<file path="src/rtl/game_pkg.sv">
// Shared definitions for the game-object controllers: screen geometry,
// coordinate width, the enemy-bullet FSM state type and counter sizing.
package game_pkg;

    localparam int unsigned SCREEN_W     = 640;
    localparam int unsigned SCREEN_H     = 480;
    localparam int unsigned COORD_W      = 10;
    // One extra bit so coordinate sums never wrap.
    localparam int unsigned SUM_W        = COORD_W + 1;
    localparam int unsigned MOVE_DIV_DEF = 150_000;

    // Width of a counter that must hold 0..n-1 (at least one bit).
    function automatic int unsigned cnt_w(input int unsigned n);
        return (n > 1) ? $clog2(n) : 1;
    endfunction

    localparam int unsigned TICK_W = cnt_w(MOVE_DIV_DEF);

    typedef enum logic [1:0] {
        IDLE,
        COOL,
        FLY
    } eb_state_e;

endpackage

</file>
<file path="src/rtl/enemy_bullet_ctrl_if.sv">
// Signal bundle between the enemy plane / hit judge and the enemy bullet
// controller.
//   enemy_en, e_x, e_y, pause, hit : into the controller
//   eb_x, eb_y, eb_en, fire        : out of the controller
// master = the bullet controller, slave = its environment.
interface enemy_bullet_ctrl_if;
    import game_pkg::*;

    logic               enemy_en;
    logic [COORD_W-1:0] e_x;
    logic [COORD_W-1:0] e_y;
    logic               pause;
    logic               hit;
    logic [COORD_W-1:0] eb_x;
    logic [COORD_W-1:0] eb_y;
    logic               eb_en;
    logic               fire;

    modport master (
        input  enemy_en, e_x, e_y, pause, hit,
        output eb_x, eb_y, eb_en, fire
    );

    modport slave (
        output enemy_en, e_x, e_y, pause, hit,
        input  eb_x, eb_y, eb_en, fire
    );

endinterface

</file>
<file path="src/rtl/tick_gen.sv">
// Movement tick generator: free-running counter 0..DIV-1 producing a
// one-cycle strobe on the last count. en=0 freezes the count and gates tick.
//   clk, rst_n : clock, async active-low reset
//   en         : count enable
//   tick       : 1-cycle strobe every DIV enabled cycles
module tick_gen
    import game_pkg::*;
#(
    parameter int unsigned DIV = MOVE_DIV_DEF
) (
    input  logic clk,
    input  logic rst_n,
    input  logic en,
    output logic tick
);

    localparam int unsigned   CW   = cnt_w(DIV);
    localparam logic [CW-1:0] LAST = CW'(DIV - 1);

    logic [CW-1:0] cnt_q, cnt_d;

    always_comb begin
        cnt_d = cnt_q;
        tick  = 1'b0;
        if (en) begin
            if (cnt_q == LAST) begin
                cnt_d = '0;
                tick  = 1'b1;
            end else begin
                cnt_d = cnt_q + CW'(1);
            end
        end
    end

    always_ff @(posedge clk or negedge rst_n) begin
        if (!rst_n) cnt_q <= '0;
        else        cnt_q <= cnt_d;
    end

endmodule

</file>
<file path="src/rtl/enemy_bullet_ctrl.sv">
// Enemy bullet controller: spawns one bullet at the enemy muzzle after a
// cool-down of FIRE_GAP ticks, moves it down by STEP per tick, and retires it
// on a hit from the judge or when it would leave the screen.
//   clk, rst_n : clock, async active-low reset
//   bus        : enemy_en/e_x/e_y/pause/hit in, eb_x/eb_y/eb_en/fire out
module enemy_bullet_ctrl
    import game_pkg::*;
#(
    parameter int unsigned MOVE_DIV = MOVE_DIV_DEF,
    parameter int unsigned STEP     = 4,
    parameter int unsigned FIRE_GAP = 40,
    parameter int unsigned MUZZLE_X = 20,
    parameter int unsigned MUZZLE_Y = 40,
    parameter int unsigned X_MAX    = SCREEN_W,
    parameter int unsigned Y_LIMIT  = SCREEN_H
) (
    input  logic                clk,
    input  logic                rst_n,
    enemy_bullet_ctrl_if.master bus
);

    localparam int unsigned        CCW       = cnt_w(FIRE_GAP);
    localparam logic [CCW-1:0]     COOL_LAST = CCW'(FIRE_GAP - 1);
    localparam logic [SUM_W-1:0]   STEP_S    = SUM_W'(STEP);
    localparam logic [SUM_W-1:0]   MZX_S     = SUM_W'(MUZZLE_X);
    localparam logic [SUM_W-1:0]   MZY_S     = SUM_W'(MUZZLE_Y);
    localparam logic [SUM_W-1:0]   XMAX_S    = SUM_W'(X_MAX);
    localparam logic [SUM_W-1:0]   YLIM_S    = SUM_W'(Y_LIMIT);
    localparam logic [COORD_W-1:0] X_LAST    = COORD_W'(X_MAX - 1);

    eb_state_e          state_q, state_d;
    logic [CCW-1:0]     cool_q, cool_d;
    logic [COORD_W-1:0] x_q, x_d;
    logic [COORD_W-1:0] y_q, y_d;
    logic               en_q, en_d;
    logic               fire_q, fire_d;

    logic               tick;
    logic               move_en;
    logic [SUM_W-1:0]   spawn_x, spawn_y, step_y;
    logic [COORD_W-1:0] clip_x;
    logic               spawn_ok, off_screen, gap_done, retire;

    assign move_en = ~bus.pause;

    tick_gen #(.DIV(MOVE_DIV)) u_tick (
        .clk   (clk),
        .rst_n (rst_n),
        .en    (move_en),
        .tick  (tick)
    );

    // All sums are one bit wider than a coordinate so nothing wraps.
    assign spawn_x    = {1'b0, bus.e_x} + MZX_S;
    assign spawn_y    = {1'b0, bus.e_y} + MZY_S;
    assign step_y     = {1'b0, y_q} + STEP_S;
    assign clip_x     = (spawn_x >= XMAX_S) ? X_LAST : spawn_x[COORD_W-1:0];
    assign spawn_ok   = (spawn_y < YLIM_S);
    assign off_screen = (step_y >= YLIM_S);
    assign gap_done   = tick && (cool_q == COOL_LAST);
    // hit wins over a coincident tick; either way the bullet is gone.
    assign retire     = bus.hit || (tick && off_screen);

    always_ff @(posedge clk or negedge rst_n) begin
        if (!rst_n) begin
            state_q <= IDLE;
            cool_q  <= '0;
            x_q     <= '0;
            y_q     <= '0;
            en_q    <= 1'b0;
            fire_q  <= 1'b0;
        end else begin
            state_q <= state_d;
            cool_q  <= cool_d;
            x_q     <= x_d;
            y_q     <= y_d;
            en_q    <= en_d;
            fire_q  <= fire_d;
        end
    end

    always_comb begin
        state_d = state_q;
        case (state_q)
            IDLE: if (bus.enemy_en) state_d = COOL;
            COOL: begin
                if (!bus.enemy_en)           state_d = IDLE;
                else if (gap_done && spawn_ok) state_d = FLY;
            end
            FLY:  if (retire) state_d = bus.enemy_en ? COOL : IDLE;
            default: state_d = IDLE;
        endcase
    end

    always_comb begin
        cool_d = cool_q;
        x_d    = x_q;
        y_d    = y_q;
        en_d   = en_q;
        fire_d = 1'b0;
        case (state_q)
            IDLE: begin
                cool_d = '0;
                en_d   = 1'b0;
            end
            COOL: begin
                en_d = 1'b0;
                if (bus.enemy_en && tick) begin
                    if (gap_done) begin
                        // A blocked shot (spawn off-screen) restarts the gap.
                        cool_d = '0;
                        if (spawn_ok) begin
                            x_d    = clip_x;
                            y_d    = spawn_y[COORD_W-1:0];
                            en_d   = 1'b1;
                            fire_d = 1'b1;
                        end
                    end else begin
                        cool_d = cool_q + CCW'(1);
                    end
                end
            end
            FLY: begin
                if (retire) begin
                    en_d   = 1'b0;
                    cool_d = '0;
                end else if (tick) begin
                    y_d = step_y[COORD_W-1:0];
                end
            end
            default: begin
                en_d   = 1'b0;
                cool_d = '0;
            end
        endcase
    end

    assign bus.eb_x  = x_q;
    assign bus.eb_y  = y_q;
    assign bus.eb_en = en_q;
    assign bus.fire  = fire_q;

endmodule

</file>
<file path="src/flat_wrapper.sv">
// flat-port wrapper written by rule: the top's interface ports become plain ports
module enemy_bullet_ctrl_flat import game_pkg::*;
#(
    parameter int unsigned MOVE_DIV = MOVE_DIV_DEF,
    parameter int unsigned STEP     = 4,
    parameter int unsigned FIRE_GAP = 40,
    parameter int unsigned MUZZLE_X = 20,
    parameter int unsigned MUZZLE_Y = 40,
    parameter int unsigned X_MAX    = SCREEN_W,
    parameter int unsigned Y_LIMIT  = SCREEN_H
)
  (clk, rst_n, bus_enemy_en, bus_e_x, bus_e_y, bus_pause, bus_hit, bus_eb_x, bus_eb_y, bus_eb_en, bus_fire);
  enemy_bullet_ctrl_if bus_i ();
  input  logic clk;
  input  logic rst_n;
  input wire logic [$bits(bus_i.enemy_en)-1:0] bus_enemy_en;
  input wire logic [$bits(bus_i.e_x)-1:0] bus_e_x;
  input wire logic [$bits(bus_i.e_y)-1:0] bus_e_y;
  input wire logic [$bits(bus_i.pause)-1:0] bus_pause;
  input wire logic [$bits(bus_i.hit)-1:0] bus_hit;
  output wire logic [$bits(bus_i.eb_x)-1:0] bus_eb_x;
  output wire logic [$bits(bus_i.eb_y)-1:0] bus_eb_y;
  output wire logic [$bits(bus_i.eb_en)-1:0] bus_eb_en;
  output wire logic [$bits(bus_i.fire)-1:0] bus_fire;
  assign bus_i.enemy_en = bus_enemy_en;
  assign bus_i.e_x = bus_e_x;
  assign bus_i.e_y = bus_e_y;
  assign bus_i.pause = bus_pause;
  assign bus_i.hit = bus_hit;
  assign bus_eb_x = bus_i.eb_x;
  assign bus_eb_y = bus_i.eb_y;
  assign bus_eb_en = bus_i.eb_en;
  assign bus_fire = bus_i.fire;
  enemy_bullet_ctrl #(.MOVE_DIV(MOVE_DIV), .STEP(STEP), .FIRE_GAP(FIRE_GAP), .MUZZLE_X(MUZZLE_X), .MUZZLE_Y(MUZZLE_Y), .X_MAX(X_MAX), .Y_LIMIT(Y_LIMIT)) u_core (.clk(clk), .rst_n(rst_n), .bus(bus_i));
endmodule
</file>
<file path="config.mk">
export PLATFORM = asap7
export DESIGN_NAME = enemy_bullet_ctrl_flat
export DESIGN_NICKNAME = d
export VERILOG_FILES = /design/src/rtl/game_pkg.sv /design/src/rtl/enemy_bullet_ctrl_if.sv /design/src/rtl/tick_gen.sv /design/src/rtl/enemy_bullet_ctrl.sv /design/src/flat_wrapper.sv
export SDC_FILE = /design/constraint.sdc
export NUM_CORES = 1
export LEC_CHECK = 0
export ABC_AREA = 0
export BUFFER_PORTS_ARGS = -buffer_cell BUFx4_ASAP7_75t_R
export CAP_MARGIN = 20
export CORE_UTILIZATION = 52
export CORNER = BC
export DETAILED_ROUTE_END_ITERATION = 12
export GPL_TIMING_DRIVEN = 0
export PLACE_DENSITY = 0.77
export REMOVE_ABC_BUFFERS = 1
export SYNTH_ARGS = -nofsm -noshare
export SYNTH_HDL_FRONTEND = slang
export SYNTH_SLANG_ARGS = --single-unit
export TNS_END_PERCENT = 5
</file>
<file path="constraint.sdc">
# times in ps, capacitances in fF
create_clock -name clk -period 240 [get_ports clk]
set_input_delay 48 -clock clk [delete_from_list [all_inputs] [get_ports clk]]
set_output_delay 48 -clock clk [all_outputs]
set_load 1 [all_outputs]
</file>
* Yosys cells after proc, flatten, opt, wreduce, memory -nomap -nowiden
Cells that the tools add are included.
** Cells by class
- Add/subtract/negate cells :: 5
- $lt $le $gt $ge :: 3
- Equal/unequal tests :: 12
- Multiplexer cells :: 26
- Reduce and logical (&&, ||, !) cells :: 11
** Operators with widths (count)
- $mux W10 :: 6
- $pmux W10 S2 :: 1
- $add A18 B1 Y18 const B :: 1
- $eq A18 B18 Y1 const B :: 1
- $mux W18 :: 1
- $mux W6 :: 3
- $pmux W6 S2 :: 1
- $add A10 B3 Y11 const B :: 1
- $add A10 B5 Y11 const B :: 1
- $add A10 B6 Y11 const B :: 1
- $ge A11 B10 Y1 const B :: 1
- $ge A11 B9 Y1 const B :: 1
- $lt A11 B9 Y1 const B :: 1
- $ne A2 B1 Y1 const B :: 5
- $mux W1 :: 8
- $mux W2 :: 4
- $add A6 B1 Y6 const B :: 1
- $eq A6 B6 Y1 const B :: 1
- $pmux W2 S3 :: 1
- $reduce_and A6 Y1 :: 1
- $logic_and A1 B1 Y1 :: 4
- $ne A2 B2 Y1 const B :: 2
- $reduce_and A4 Y1 :: 1
- $ne A3 B2 Y1 const B :: 1
- other kinds (8) :: 8
** Word-level totals
- Flip-flop bits (word level) :: 48
- Input bits :: 25
- Output and inout port bits :: 22
- Word-level logic and storage cells :: 64

* Depth between registers and ports, before layout
Gate-level depths: netlist of run 1.
- Depth after elaboration :: 8
- Depth in mapped cells :: 7
- Gate-level depth less buffers :: 6

* Modules after synthesis
Synthesis of run 1 repeated with hierarchy kept, for this count alone.
** Unflattened totals
- Cell total of the unflattened synthesis :: 317
- Area total of the unflattened synthesis :: 44.207 um^2
** Modules (own cells, without submodules)
- enemy_bullet_ctrl :: instances 1, cells an instance 217, area an instance 28.883 um^2
- tick_gen :: instances 1, cells an instance 100, area an instance 15.324 um^2

* Worst setup path before layout of run 1
Ideal clock, no wire load.
- Path type :: reg2reg
- From :: register u_core.u_tick.cnt_q[6]
- To :: register u_core.x_q[7] (netlist: u_core.bus.eb_x[7])
- Arrival :: 231.3 ps
- Data required time :: 224.7 ps
- Path slack :: -6.5 ps
- Cell stages (with the launch flop) :: 8
- Buffers on the path :: 1
- Path through :: DFFASRHQNx1 > OR3x1 > OR3x1 > OR4x1 > OR4x1 > BUFx3 > OR3x1 > OAI21x1
** Between the ends
- Longest elaborated chain between the ends :: 5
** Ends and longest elaborated chain
- from (decl) :: line tick_gen.sv:20 : logic [CW-1:0] cnt_q, cnt_d;
- from (signal assigned) :: line tick_gen.sv:37 : else cnt_q <= cnt_d;
- $eq A18 B18 Y1 * :: line tick_gen.sv:26 : if (cnt_q == LAST) begin
- $mux W1 * :: line tick_gen.sv:26
- $mux W1 * :: line tick_gen.sv:25 : if (en) begin
- $logic_and A1 B1 Y1 (on tied branches) :: line enemy_bullet_ctrl.sv:108, enemy_bullet_ctrl.sv:60
- $reduce_and A4 Y1 (no source line) *
- to (signal assigned) :: line enemy_bullet_ctrl.sv:68 : x_q <= '0;
- to (signal assigned) :: line enemy_bullet_ctrl.sv:75 : x_q <= x_d;
- to (decl) :: line enemy_bullet_ctrl.sv:33 : logic [COORD_W-1:0] x_q, x_d;
Every way passes the cells marked *; elsewhere a longest branch is shown, timed or not.
A chain may end at the register's enable or synchronous reset.

* Worst setup path in the final report of run 1
- From :: register u_core.u_tick.cnt_q[0]
- To :: register u_core.u_tick.cnt_q[17]
** Between the ends
- Longest elaborated chain between the ends :: 2
** Ends and longest elaborated chain (line)
- $add A18 B1 Y18 or $eq A18 B18 Y1 (tied branches) :: tick_gen.sv:30, tick_gen.sv:26
- $mux W18 * :: tick_gen.sv:26
Marks and branches as above.

==> flow_summary.json, run 1 <==
{
  "num_vias": 2958,
  "cts-htree-levels": 2,
  "drt-initial-drc-count": 134,
  "fillers": 431,
  "cp_max_fo": 6,
  "die_w_um": 10.9,
  "routabilityCongestion": 0.574,
  "drive_above_1_share_pct": 33.2,
  "ys_ff_latch": 48,
  "worstHoldPathType": "primary input to asynchronous set/reset pin",
  "m2_length_um": 275,
  "cts_max_path_buffers": 2,
  "syn_inst": 288,
  "p_leak_nw": 28.1,
  "hold_viol": 0,
  "cts_hold_buf": 0,
  "hpwl_um": 566,
  "rsz0062_at_grt": "true",
  "max-slew-margin-rel_pct": 65.7,
  "ff_latch_area_um2": 18.2,
  "power_uw": 604,
  "fin_ws_ps": -5.81,
  "area_growth_pct": 23.5,
  "avgSynthCellArea_um2": 0.142,
  "worst_pin_slew_ps": 110,
  "grt_pass1_vias": 2734,
  "endpoint_kind": "flop",
  "multi_input_area_um2": 20.5,
  "vias_per_cell": 6.53,
  "grt_max_degree": 49,
  "insertion_delay_ps": 44,
  "cts_tree": "done",
  "violations": "setup timing",
  "start_util_pct": 53.8,
  "slew_viol_final": 0,
  "drcViolationCount": 0,
  "gr-total-overflow": 0,
  "routed_wl_um": 736,
  "crit_path_start": "u_core.u_tick.cnt_q[0]",
  "worst-setup-path-type": "flop to flop",
  "grt_pass1_wl_um": 1240,
  "track_usage_pct": 7.85,
  "outcome": "complete, but fails checks",
  "numPortBuffers": 46,
  "drv_cap": 0,
  "cp.arrival_ps": 288,
  "post-route-period-util_pct": 102,
  "finClkSkew_ps": 5.19,
  "cp-start-kind": "flop",
  "antenna_cells": 0,
  "num_rows": 32,
  "cts-root-buf": "BUFx2",
  "fin_nets": 413,
  "async_flop_share_pct": 100,
  "synth_ff_type": "DFFASRHQNx1",
  "most-common-layout-cells": "DFFASRHQNx1 (48), TIEHIx1 (48), BUFx4 (46)",
  "die_area_um2": 118,
  "r2r-start": "u_core.u_tick.cnt_q[0]",
  "core_area_um2": 76.0,
  "fin_crit_ps": 246,
  "cts_buffers": 5,
  "ios": 47,
  "ir_worst_vdd_mv": 3.01,
  "max_freq_mhz": 4070,
  "p_per_area_mw_per_mm2": 12000,
  "finalSetupViolations": 4,
  "synth_cell_type_count": 32,
  "routedWlPerCell_um": 1.62,
  "crit_required_ps": 282,
  "syn_area_um2": 40.9,
  "m4_length_um": 72,
  "cts.sinks": 48,
  "fin_util_pct": 66.4,
  "wl_m3_um": 366,
  "drtAntennaViolNets": 0,
  "clkSlewWorstSetupHoldPaths_ps": 36,
  "first_pass_iters": 3,
  "ys_seq_area_share_pct": 44.5,
  "ys_warn_count": 1,
  "die_h_um": 10.9
}
-- path summary, 6_finish.rpt --
| check | end | slack, ps | cells past startpoint |
|---|---|---|---|
| max | u_core.u_tick.cnt_q[17] | -6 | 6 |
| min | u_core.cool_q[0] | 7 | 1 |
| max reg2reg | u_core.u_tick.cnt_q[17] | -6 | 6 |
| min reg2reg | u_core.bus.eb_en | 39 | 1 |
| max in group asynchronous | u_core.bus.eb_y[8] | 194 | 1 |
| min in group clk | u_core.state_q[0] | 19 | 2 |
-- cell usage after synthesis, types with 2 or more instances --
library cell | instances | area share, %
AND2x2 | 15 | 3.2
AND3x1 | 15 | 3.2
AND4x1 | 7 | 1.7
AO21x1 | 22 | 4.7
AO221x1 | 4 | 1.4
AO22x1 | 3 | 0.96
AOI21x1 | 8 | 2.3
AOI221x1 | 2 | 1.0
BUFx2 | 4 | 0.71
BUFx3 | 2 | 0.43
DFFASRHQNx1 | 48 | 44
INVx1 | 45 | 4.8
NAND2x1 | 9 | 1.9
NOR2x1 | 6 | 1.3
OA211x2 | 7 | 2.0
OA21x2 | 12 | 3.0
OAI21x1 | 15 | 4.3
OR2x2 | 2 | 0.43
OR3x1 | 21 | 4.5
OR3x2 | 2 | 0.50
OR3x4 | 2 | 0.64
OR4x1 | 9 | 2.2
OR4x2 | 2 | 0.57
XNOR2x2 | 11 | 4.3
XOR2x2 | 8 | 3.1
-- metal layers --
layer	up-vias	GRT usage [%]	share of wire, %
M6	0	0	0
M2	1632	17.4	37
M5	0	2.57	2.9
M3	158	15.7	50
M1	1145	-	-
M7	-	0	0
M4	23	2.84	9.8
-- power breakdown --
group	switching (mW)	total (mW)	internal (mW)
clock network	0.108	0.146	0.0381
logic	0.0660	0.166	0.100
registers	0.0305	0.292	0.261
total	0.205	0.604	0.400
-- critical path: stages, from the launching register on --
cell         delay, ps
DFFASRHQNx1         57
OR5x1               42
OR4x2               40
OR3x2               32
OR3x2               31
OA211x2             24
AO21x2              18
-- logic make-up (layout without fill, tap and decap cells) --
| logic type | Yosys count | after routing | synth area share, % |
|---|---|---|---|
| compound gates | 76 | 76 | 20.7 |
| flops | 48 | 48 | 44.5 |
| xor+xnor | 19 | 19 | 7.45 |
| simple gates | 93 | 93 | 21.3 |
| other cells | 1 | 48 | 0.107 |
| buf+inv | 51 | 105 | 5.95 |
-- metrics by stage --
step                      TNS [ps]  setup WS [ps]  instance area (µm²)  instances  hold WS [ps]
after detailed placement     -1431           -102                 49.1        439          38.7
after global placement       -1406           -102                 49.1        439          38.6
after global routing         -92.9          -11.7                 50.5        453          9.63
final                        -14.0          -5.81                 50.5        453          7.32
after floorplan               -681          -61.0                 42.5        329          31.1
after CTS                    -11.0          -10.0                 50.3        452          14.7
-- repair_timing --
item                                    CTS  global route
gates resized for setup                   5             2
endpoints found under the setup margin   24             9
setup buffers                             5             1
pin swaps                                 4             3
cloned                                    0             0
-- state kept, by name, indices dropped and copies added (netlist names) --
signal / count
u_core.state_q: 2
u_core.bus.fire: 1
u_core.bus.eb_y: 10
u_core.bus.eb_x: 10
u_core.bus.eb_en: 1
u_core.cool_q: 6
u_core.u_tick.cnt_q: 18
-- area by class of cell --
cell class	instances	area share [%]
Multi-Input combinational cell	188	40.5
Sequential cell	48	36.0
Timing Repair Buffer	52	10.5
Tie cell	48	4.16
Inverter	45	3.93
Tap cell	64	3.70
Clock buffer	5	0.722
Clock inverter	3	0.520
Power figures use the tool's default switching activity.
==> inputs of run 2 (changes only) <==
Settings changed: MAX_ROUTING_LAYER set to M5.
==> run 2 against run 1 <==
  * Utilization did not move
  * Critical path depth did not move
  * Non-clock buffer count did not move
  * Largest cell class unchanged
  * Combinational power barely moved
  * Largest power group unchanged
  * Die area did not move
  * Hold slack improved by 0.32 ps
  * Via count fell by 0.81%
  * Highest routed layer unchanged
  * The flow still finishes with violations (setup timing)
  * Critical path type unchanged
  * Wire length rose by 0.27%
  * Sequential share of layout area did not move
==> flow_summary.json, run 2 (synthesis gave the netlist of run 1 again) <==
{
  "clkSlewWorstSetupHoldPaths_ps": 35,
  "cts-root-buf": "BUFx2",
  "grt.busiest_layer": "M2",
  "worst-setup-path-type": "flop to flop",
  "core_area_um2": 76.0,
  "rsz0062_at_grt": "true",
  "cts.sinks": 48,
  "violations": "setup timing",
  "routed_wl_um": 738,
  "area_growth_pct": 23.5,
  "finClkSkew_ps": 4.79,
  "max_freq_mhz": 4070,
  "place_area_um2": 49.1,
  "antenna_cells": 0,
  "fin_ws_ps": -5.92,
  "insertion_delay_ps": 44,
  "routedWlPerCell_um": 1.63,
  "fin_area_um2": 50.5,
  "ff_latch_area_um2": 18.2,
  "setup_tns_ps": -17.7,
  "drcViolationCount": 0,
  "worstHoldPathType": "primary input to asynchronous set/reset pin",
  "finalSetupViolations": 8,
  "drive_above_1_share_pct": 33.2,
  "post-route-period-util_pct": 102,
  "use_m4_pct": 2.47,
  "p_per_area_mw_per_mm2": 12000,
  "cts_tree": "done",
  "die_w_um": 10.9,
  "gr-total-overflow": 0,
  "slew_viol_final": 0,
  "fin_crit_ps": 246,
  "largest_reg_flops": 18,
  "track_usage_pct": 10.2,
  "vias_per_cell": 6.48,
  "grt_pass1_wl_um": 1250,
  "fillers": 431,
  "start_util_pct": 53.8,
  "fin_nets": 413,
  "endpoint_kind": "flop",
  "cp_max_fo": 6,
  "ios": 47,
  "routabilityCongestion": 0.585,
  "cts_hold_buf": 0,
  "die_h_um": 10.9,
  "grtUsagem2_pct": 17.8,
  "largest-register": "u_core.u_tick.cnt_q",
  "reg2reg_depth": 6,
  "ir_worst_vdd_mv": 3.01,
  "cts_max_path_buffers": 2,
  "cts-htree-levels": 2,
  "die_area_um2": 118,
  "cts_buffers": 5,
  "numPortBuffers": 46,
  "cp.arrival_ps": 288,
  "crit_required_ps": 282,
  "max-slew-margin-rel_pct": 65.1,
  "first_pass_iters": 3,
  "multi_input_area_um2": 20.5,
  "timing.rr.end": "u_core.u_tick.cnt_q[17]",
  "timing.reg2reg.setup_slack_ps": -6,
  "p_leak_nw": 28.1,
  "outcome": "complete, but fails checks",
  "hold_viol": 0,
  "grt_max_degree": 49,
  "r2r-start": "u_core.u_tick.cnt_q[0]",
  "grt_pass1_vias": 2722,
  "num_rows": 32,
  "worst_pin_slew_ps": 112,
  "num_vias": 2934,
  "drt-initial-drc-count": 138,
  "hpwl_um": 566,
  "cp-start-kind": "flop",
  "m3_usage_pct": 15.6,
  "most-common-layout-cells": "DFFASRHQNx1 (48), TIEHIx1 (48), BUFx4 (46)",
  "drtAntennaViolNets": 0,
  "drv_cap": 0,
  "dpl_worst_slack_ps": -103
}
==> run 2: cell counts in the layout (fill, tap and decap cells not counted) <==
Identical to the previous run, type by type.
==> run 2: worst max-delay path by stage <==
| stage | cells after the start | endpoint | slack, ps | start |
|---|---|---|---|---|
| 4_1_cts | 6 | u_core.u_tick.cnt_q[17] | -10 | u_core.u_tick.cnt_q[0] |
| 2_1_floorplan | 6 | u_core.bus.eb_x[0] | -61 | u_core.u_tick.cnt_q[6] |
| 6_report | 6 | u_core.u_tick.cnt_q[17] | -6 | u_core.u_tick.cnt_q[0] |
| 5_1_grt | 6 | u_core.bus.eb_y[0] | -12 | u_core.u_tick.cnt_q[0] |
| 3_3_place_gp | 6 | u_core.bus.eb_y[0] | -102 | bus_pause |
| 3_5_place_dp | 6 | u_core.bus.eb_y[0] | -103 | bus_pause |
==> run 2: per-stage QoR <==
stage,std cells,hold WS [ps],power [mW],utilization [%]
floorplan,329,31.1,0.416,-
global placement,439,38.6,0.454,64.5
detailed placement,439,38.7,0.457,64.5
CTS,452,14.7,0.604,66.1
global route,453,9.67,0.624,66.4
finish,453,7.64,0.604,66.4
==> run 2: area by class of cell <==
class	instances	share of cell area (%)
Clock buffer	5	0.722
Tap cell	64	3.70
Multi-Input combinational cell	188	40.5
Tie cell	48	4.16
Timing Repair Buffer	52	10.5
Inverter	45	3.93
Clock inverter	3	0.520
Sequential cell	48	36.0
==> run 2: worst max-delay path, cell delays in order, from the launching register on <==
cell and delay (ps):
DFFASRHQNx1 57, OR5x1 42, OR4x2 40, OR3x2 32, OR3x2 31, OA211x2 24
AO21x2 18
==> run 2: per-layer routing <==
metal / wire, µm / share of wire (%) / vias to the layer above
M6: 0 / 0 / 0
M1: - / - / 1145
M4: 62 / 8.4 / 23
M2: 288 / 39 / 1614
M7: 0 / 0 / -
M3: 366 / 50 / 152
M5: 21 / 2.8 / 0
==> run 2: repair_timing <==
item,CTS,global route
pin swaps,4,3
setup buffers,5,1
gates cloned,0,0
setup endpoints to repair,24,8
resized for setup,5,2
==> run 2: where the power goes <==
group	switching, mW	internal, mW	total (mW)
registers	0.0307	0.261	0.292
logic	0.0663	0.100	0.166
clock network	0.107	0.0381	0.145
==> inputs of run 3 (changes only) <==
Settings changed: PLACE_DENSITY 0.77 to not set, PLACE_DENSITY_LB_ADDON set to 0.1.
==> run 3 against run 2 <==
  * The run still ends with setup timing unresolved
  * Highest routed layer unchanged
  * Sequential power decreased by 2%
  * Clock-buffer cell count increased by 1
  * Sequential share of layout area decreased by 0.32 points
  * Flip-flop and latch count unchanged
  * Power increased by 3.6%
  * Hold slack improved by 2.5 ps
==> flow_summary.json, run 3 (synthesis gave the netlist of run 1 again) <==
{
  "instances_no_fill": 459,
  "cp_slowest_cell": "DFFASRHQNx1",
  "drive_above_1_share_pct": 33.9,
  "fin_crit_ps": 245,
  "vias_per_cell": 6.55,
  "cts_tree": "done",
  "fin_util_pct": 67.0,
  "ir_worst_vdd_mv": 3.70,
  "cp.arrival_ps": 285,
  "finalSetupViolations": 1,
  "cts.sinks": 48,
  "max-slew-margin-rel_pct": 63.8,
  "worstHoldPathType": "primary input to asynchronous set/reset pin",
  "gr-total-overflow": 0,
  "slowest_delay_ps": 48,
  "routabilityCongestion": 0.584,
  "drtAntennaViolNets": 0,
  "p_leak_nw": 28.5,
  "worst-setup-path-type": "flop to flop",
  "endpoint_kind": "flop",
  "routed_wl_um": 736,
  "hpwl_um": 542,
  "most-common-layout-cells": "DFFASRHQNx1 (48), TIEHIx1 (48), BUFx4 (46)",
  "crit_buf_inv": 0,
  "cts_buffers": 5,
  "drv_cap": 0,
  "insertion_delay_ps": 42,
  "antenna_cells": 0,
  "cts_hold_buf": 0,
  "crit_required_ps": 280,
  "path_cells": "OR5x1 -> OR4x2 -> OR3x2 -> OR3x2 -> OA211x2 -> AO21x2",
  "worst_pin_slew_ps": 116,
  "worst-path-stages": 6,
  "grt_pass1_wl_um": 1240,
  "cts_max_path_buffers": 2,
  "track_usage_pct": 10.1,
  "rsz0062_at_grt": "true",
  "dpl_worst_slack_ps": -104,
  "num_rows": 32,
  "drcViolationCount": 0,
  "slew_viol_final": 0,
  "clkSlewWorstSetupHoldPaths_ps": 33,
  "violations": "setup timing",
  "area_growth_pct": 24.6,
  "first_pass_iters": 2,
  "start_util_pct": 53.8,
  "place_area_um2": 49.1,
  "cts-root-buf": "BUFx2",
  "routedWlPerCell_um": 1.60,
  "grt_max_degree": 49,
  "finClkSkew_ps": 4.13,
  "die_w_um": 10.9,
  "largest_reg_flops": 18,
  "p_per_area_mw_per_mm2": 12300,
  "ios": 47,
  "numPortBuffers": 46,
  "core_area_um2": 76.0,
  "cp_top_family": "simple AND/OR/NAND/NOR gates",
  "fin_ws_ps": -5.19,
  "num_vias": 3006,
  "drt-initial-drc-count": 85,
  "crit_path_frequent_cell": "OR3x2",
  "hold_viol": 0,
  "post-route-period-util_pct": 102,
  "die_area_um2": 118,
  "reg2reg_depth": 6,
  "outcome": "complete, but fails checks",
  "cp_max_fo": 6,
  "placed_cells": 439,
  "fin_nets": 419,
  "die_h_um": 10.9,
  "cp-start-kind": "flop",
  "largest-register": "u_core.u_tick.cnt_q",
  "cts-htree-levels": 2,
  "grt_pass1_vias": 2764,
  "max_freq_mhz": 4080,
  "timing.reg2reg.setup_slack_ps": -5,
  "fin_area_um2": 51.0
}
[run 3: power breakdown]
group          internal, mW  switching, mW  leakage [nW]  total [mW]
Combinational         0.110         0.0741          22.6       0.184
Sequential            0.261         0.0253          5.37       0.287
Clock                0.0538          0.101         0.500       0.155
Total                 0.425          0.200          28.5       0.626
[run 3: area by class of cell]
cell class,instances,area [µm²]
Fill cell,424,25.1
Clock buffer,6,0.539
Timing Repair Buffer,58,5.80
Inverter,45,1.98
Clock inverter,2,0.175
Multi-Input combinational cell,188,20.3
Tie cell,48,2.10
Tap cell,64,1.87
Sequential cell,48,18.2
[run 3: what timing repair did]
item | 4_1_cts | 5_1_grt
setup endpoints to repair | 23 | 12
pin swaps | 4 | 4
gates cloned | 0 | 0
gates resized for setup | 5 | 0
setup buffers | 7 | 5
[run 3: metrics by stage]
stage	setup TNS [ps]	power, mW	hold WS, ps
floorplan	-681	0.416	31.1
global placement	-1441	0.454	39.0
detailed placement	-1490	0.457	38.6
CTS	-5.86	0.621	17.0
global route	-21.0	0.643	15.0
finish	-5.19	0.626	10.2
[run 3: routing by layer]
metal	track usage, %	vias to the layer above	wire (µm)
M1	-	1157	-
M2	18.7	1642	291
M3	15.3	183	362
M4	2.21	24	66
M5	1.70	0	15
M6	-	0	0
M7	-	-	0
[run 3: worst reg2reg max path, delay by kind of cell (launching register included)]
kind | cells | stage delay [ps]
AOI/OAI and AO/OA | 2 | 42
and+or+nand+nor | 4 | 154
DFF | 1 | 48
[run 3: final timing paths]
kind                                         from                      end
setup / recovery           u_core.u_tick.cnt_q[2]  u_core.u_tick.cnt_q[17]
hold reg to reg                u_core.bus.eb_x[8]       u_core.bus.eb_x[8]
min in group clk                     bus_enemy_en        u_core.state_q[0]
hold / removal                              rst_n       u_core.bus.eb_y[2]
max in group asynchronous                   rst_n   u_core.u_tick.cnt_q[4]
setup reg to reg           u_core.u_tick.cnt_q[2]  u_core.u_tick.cnt_q[17]
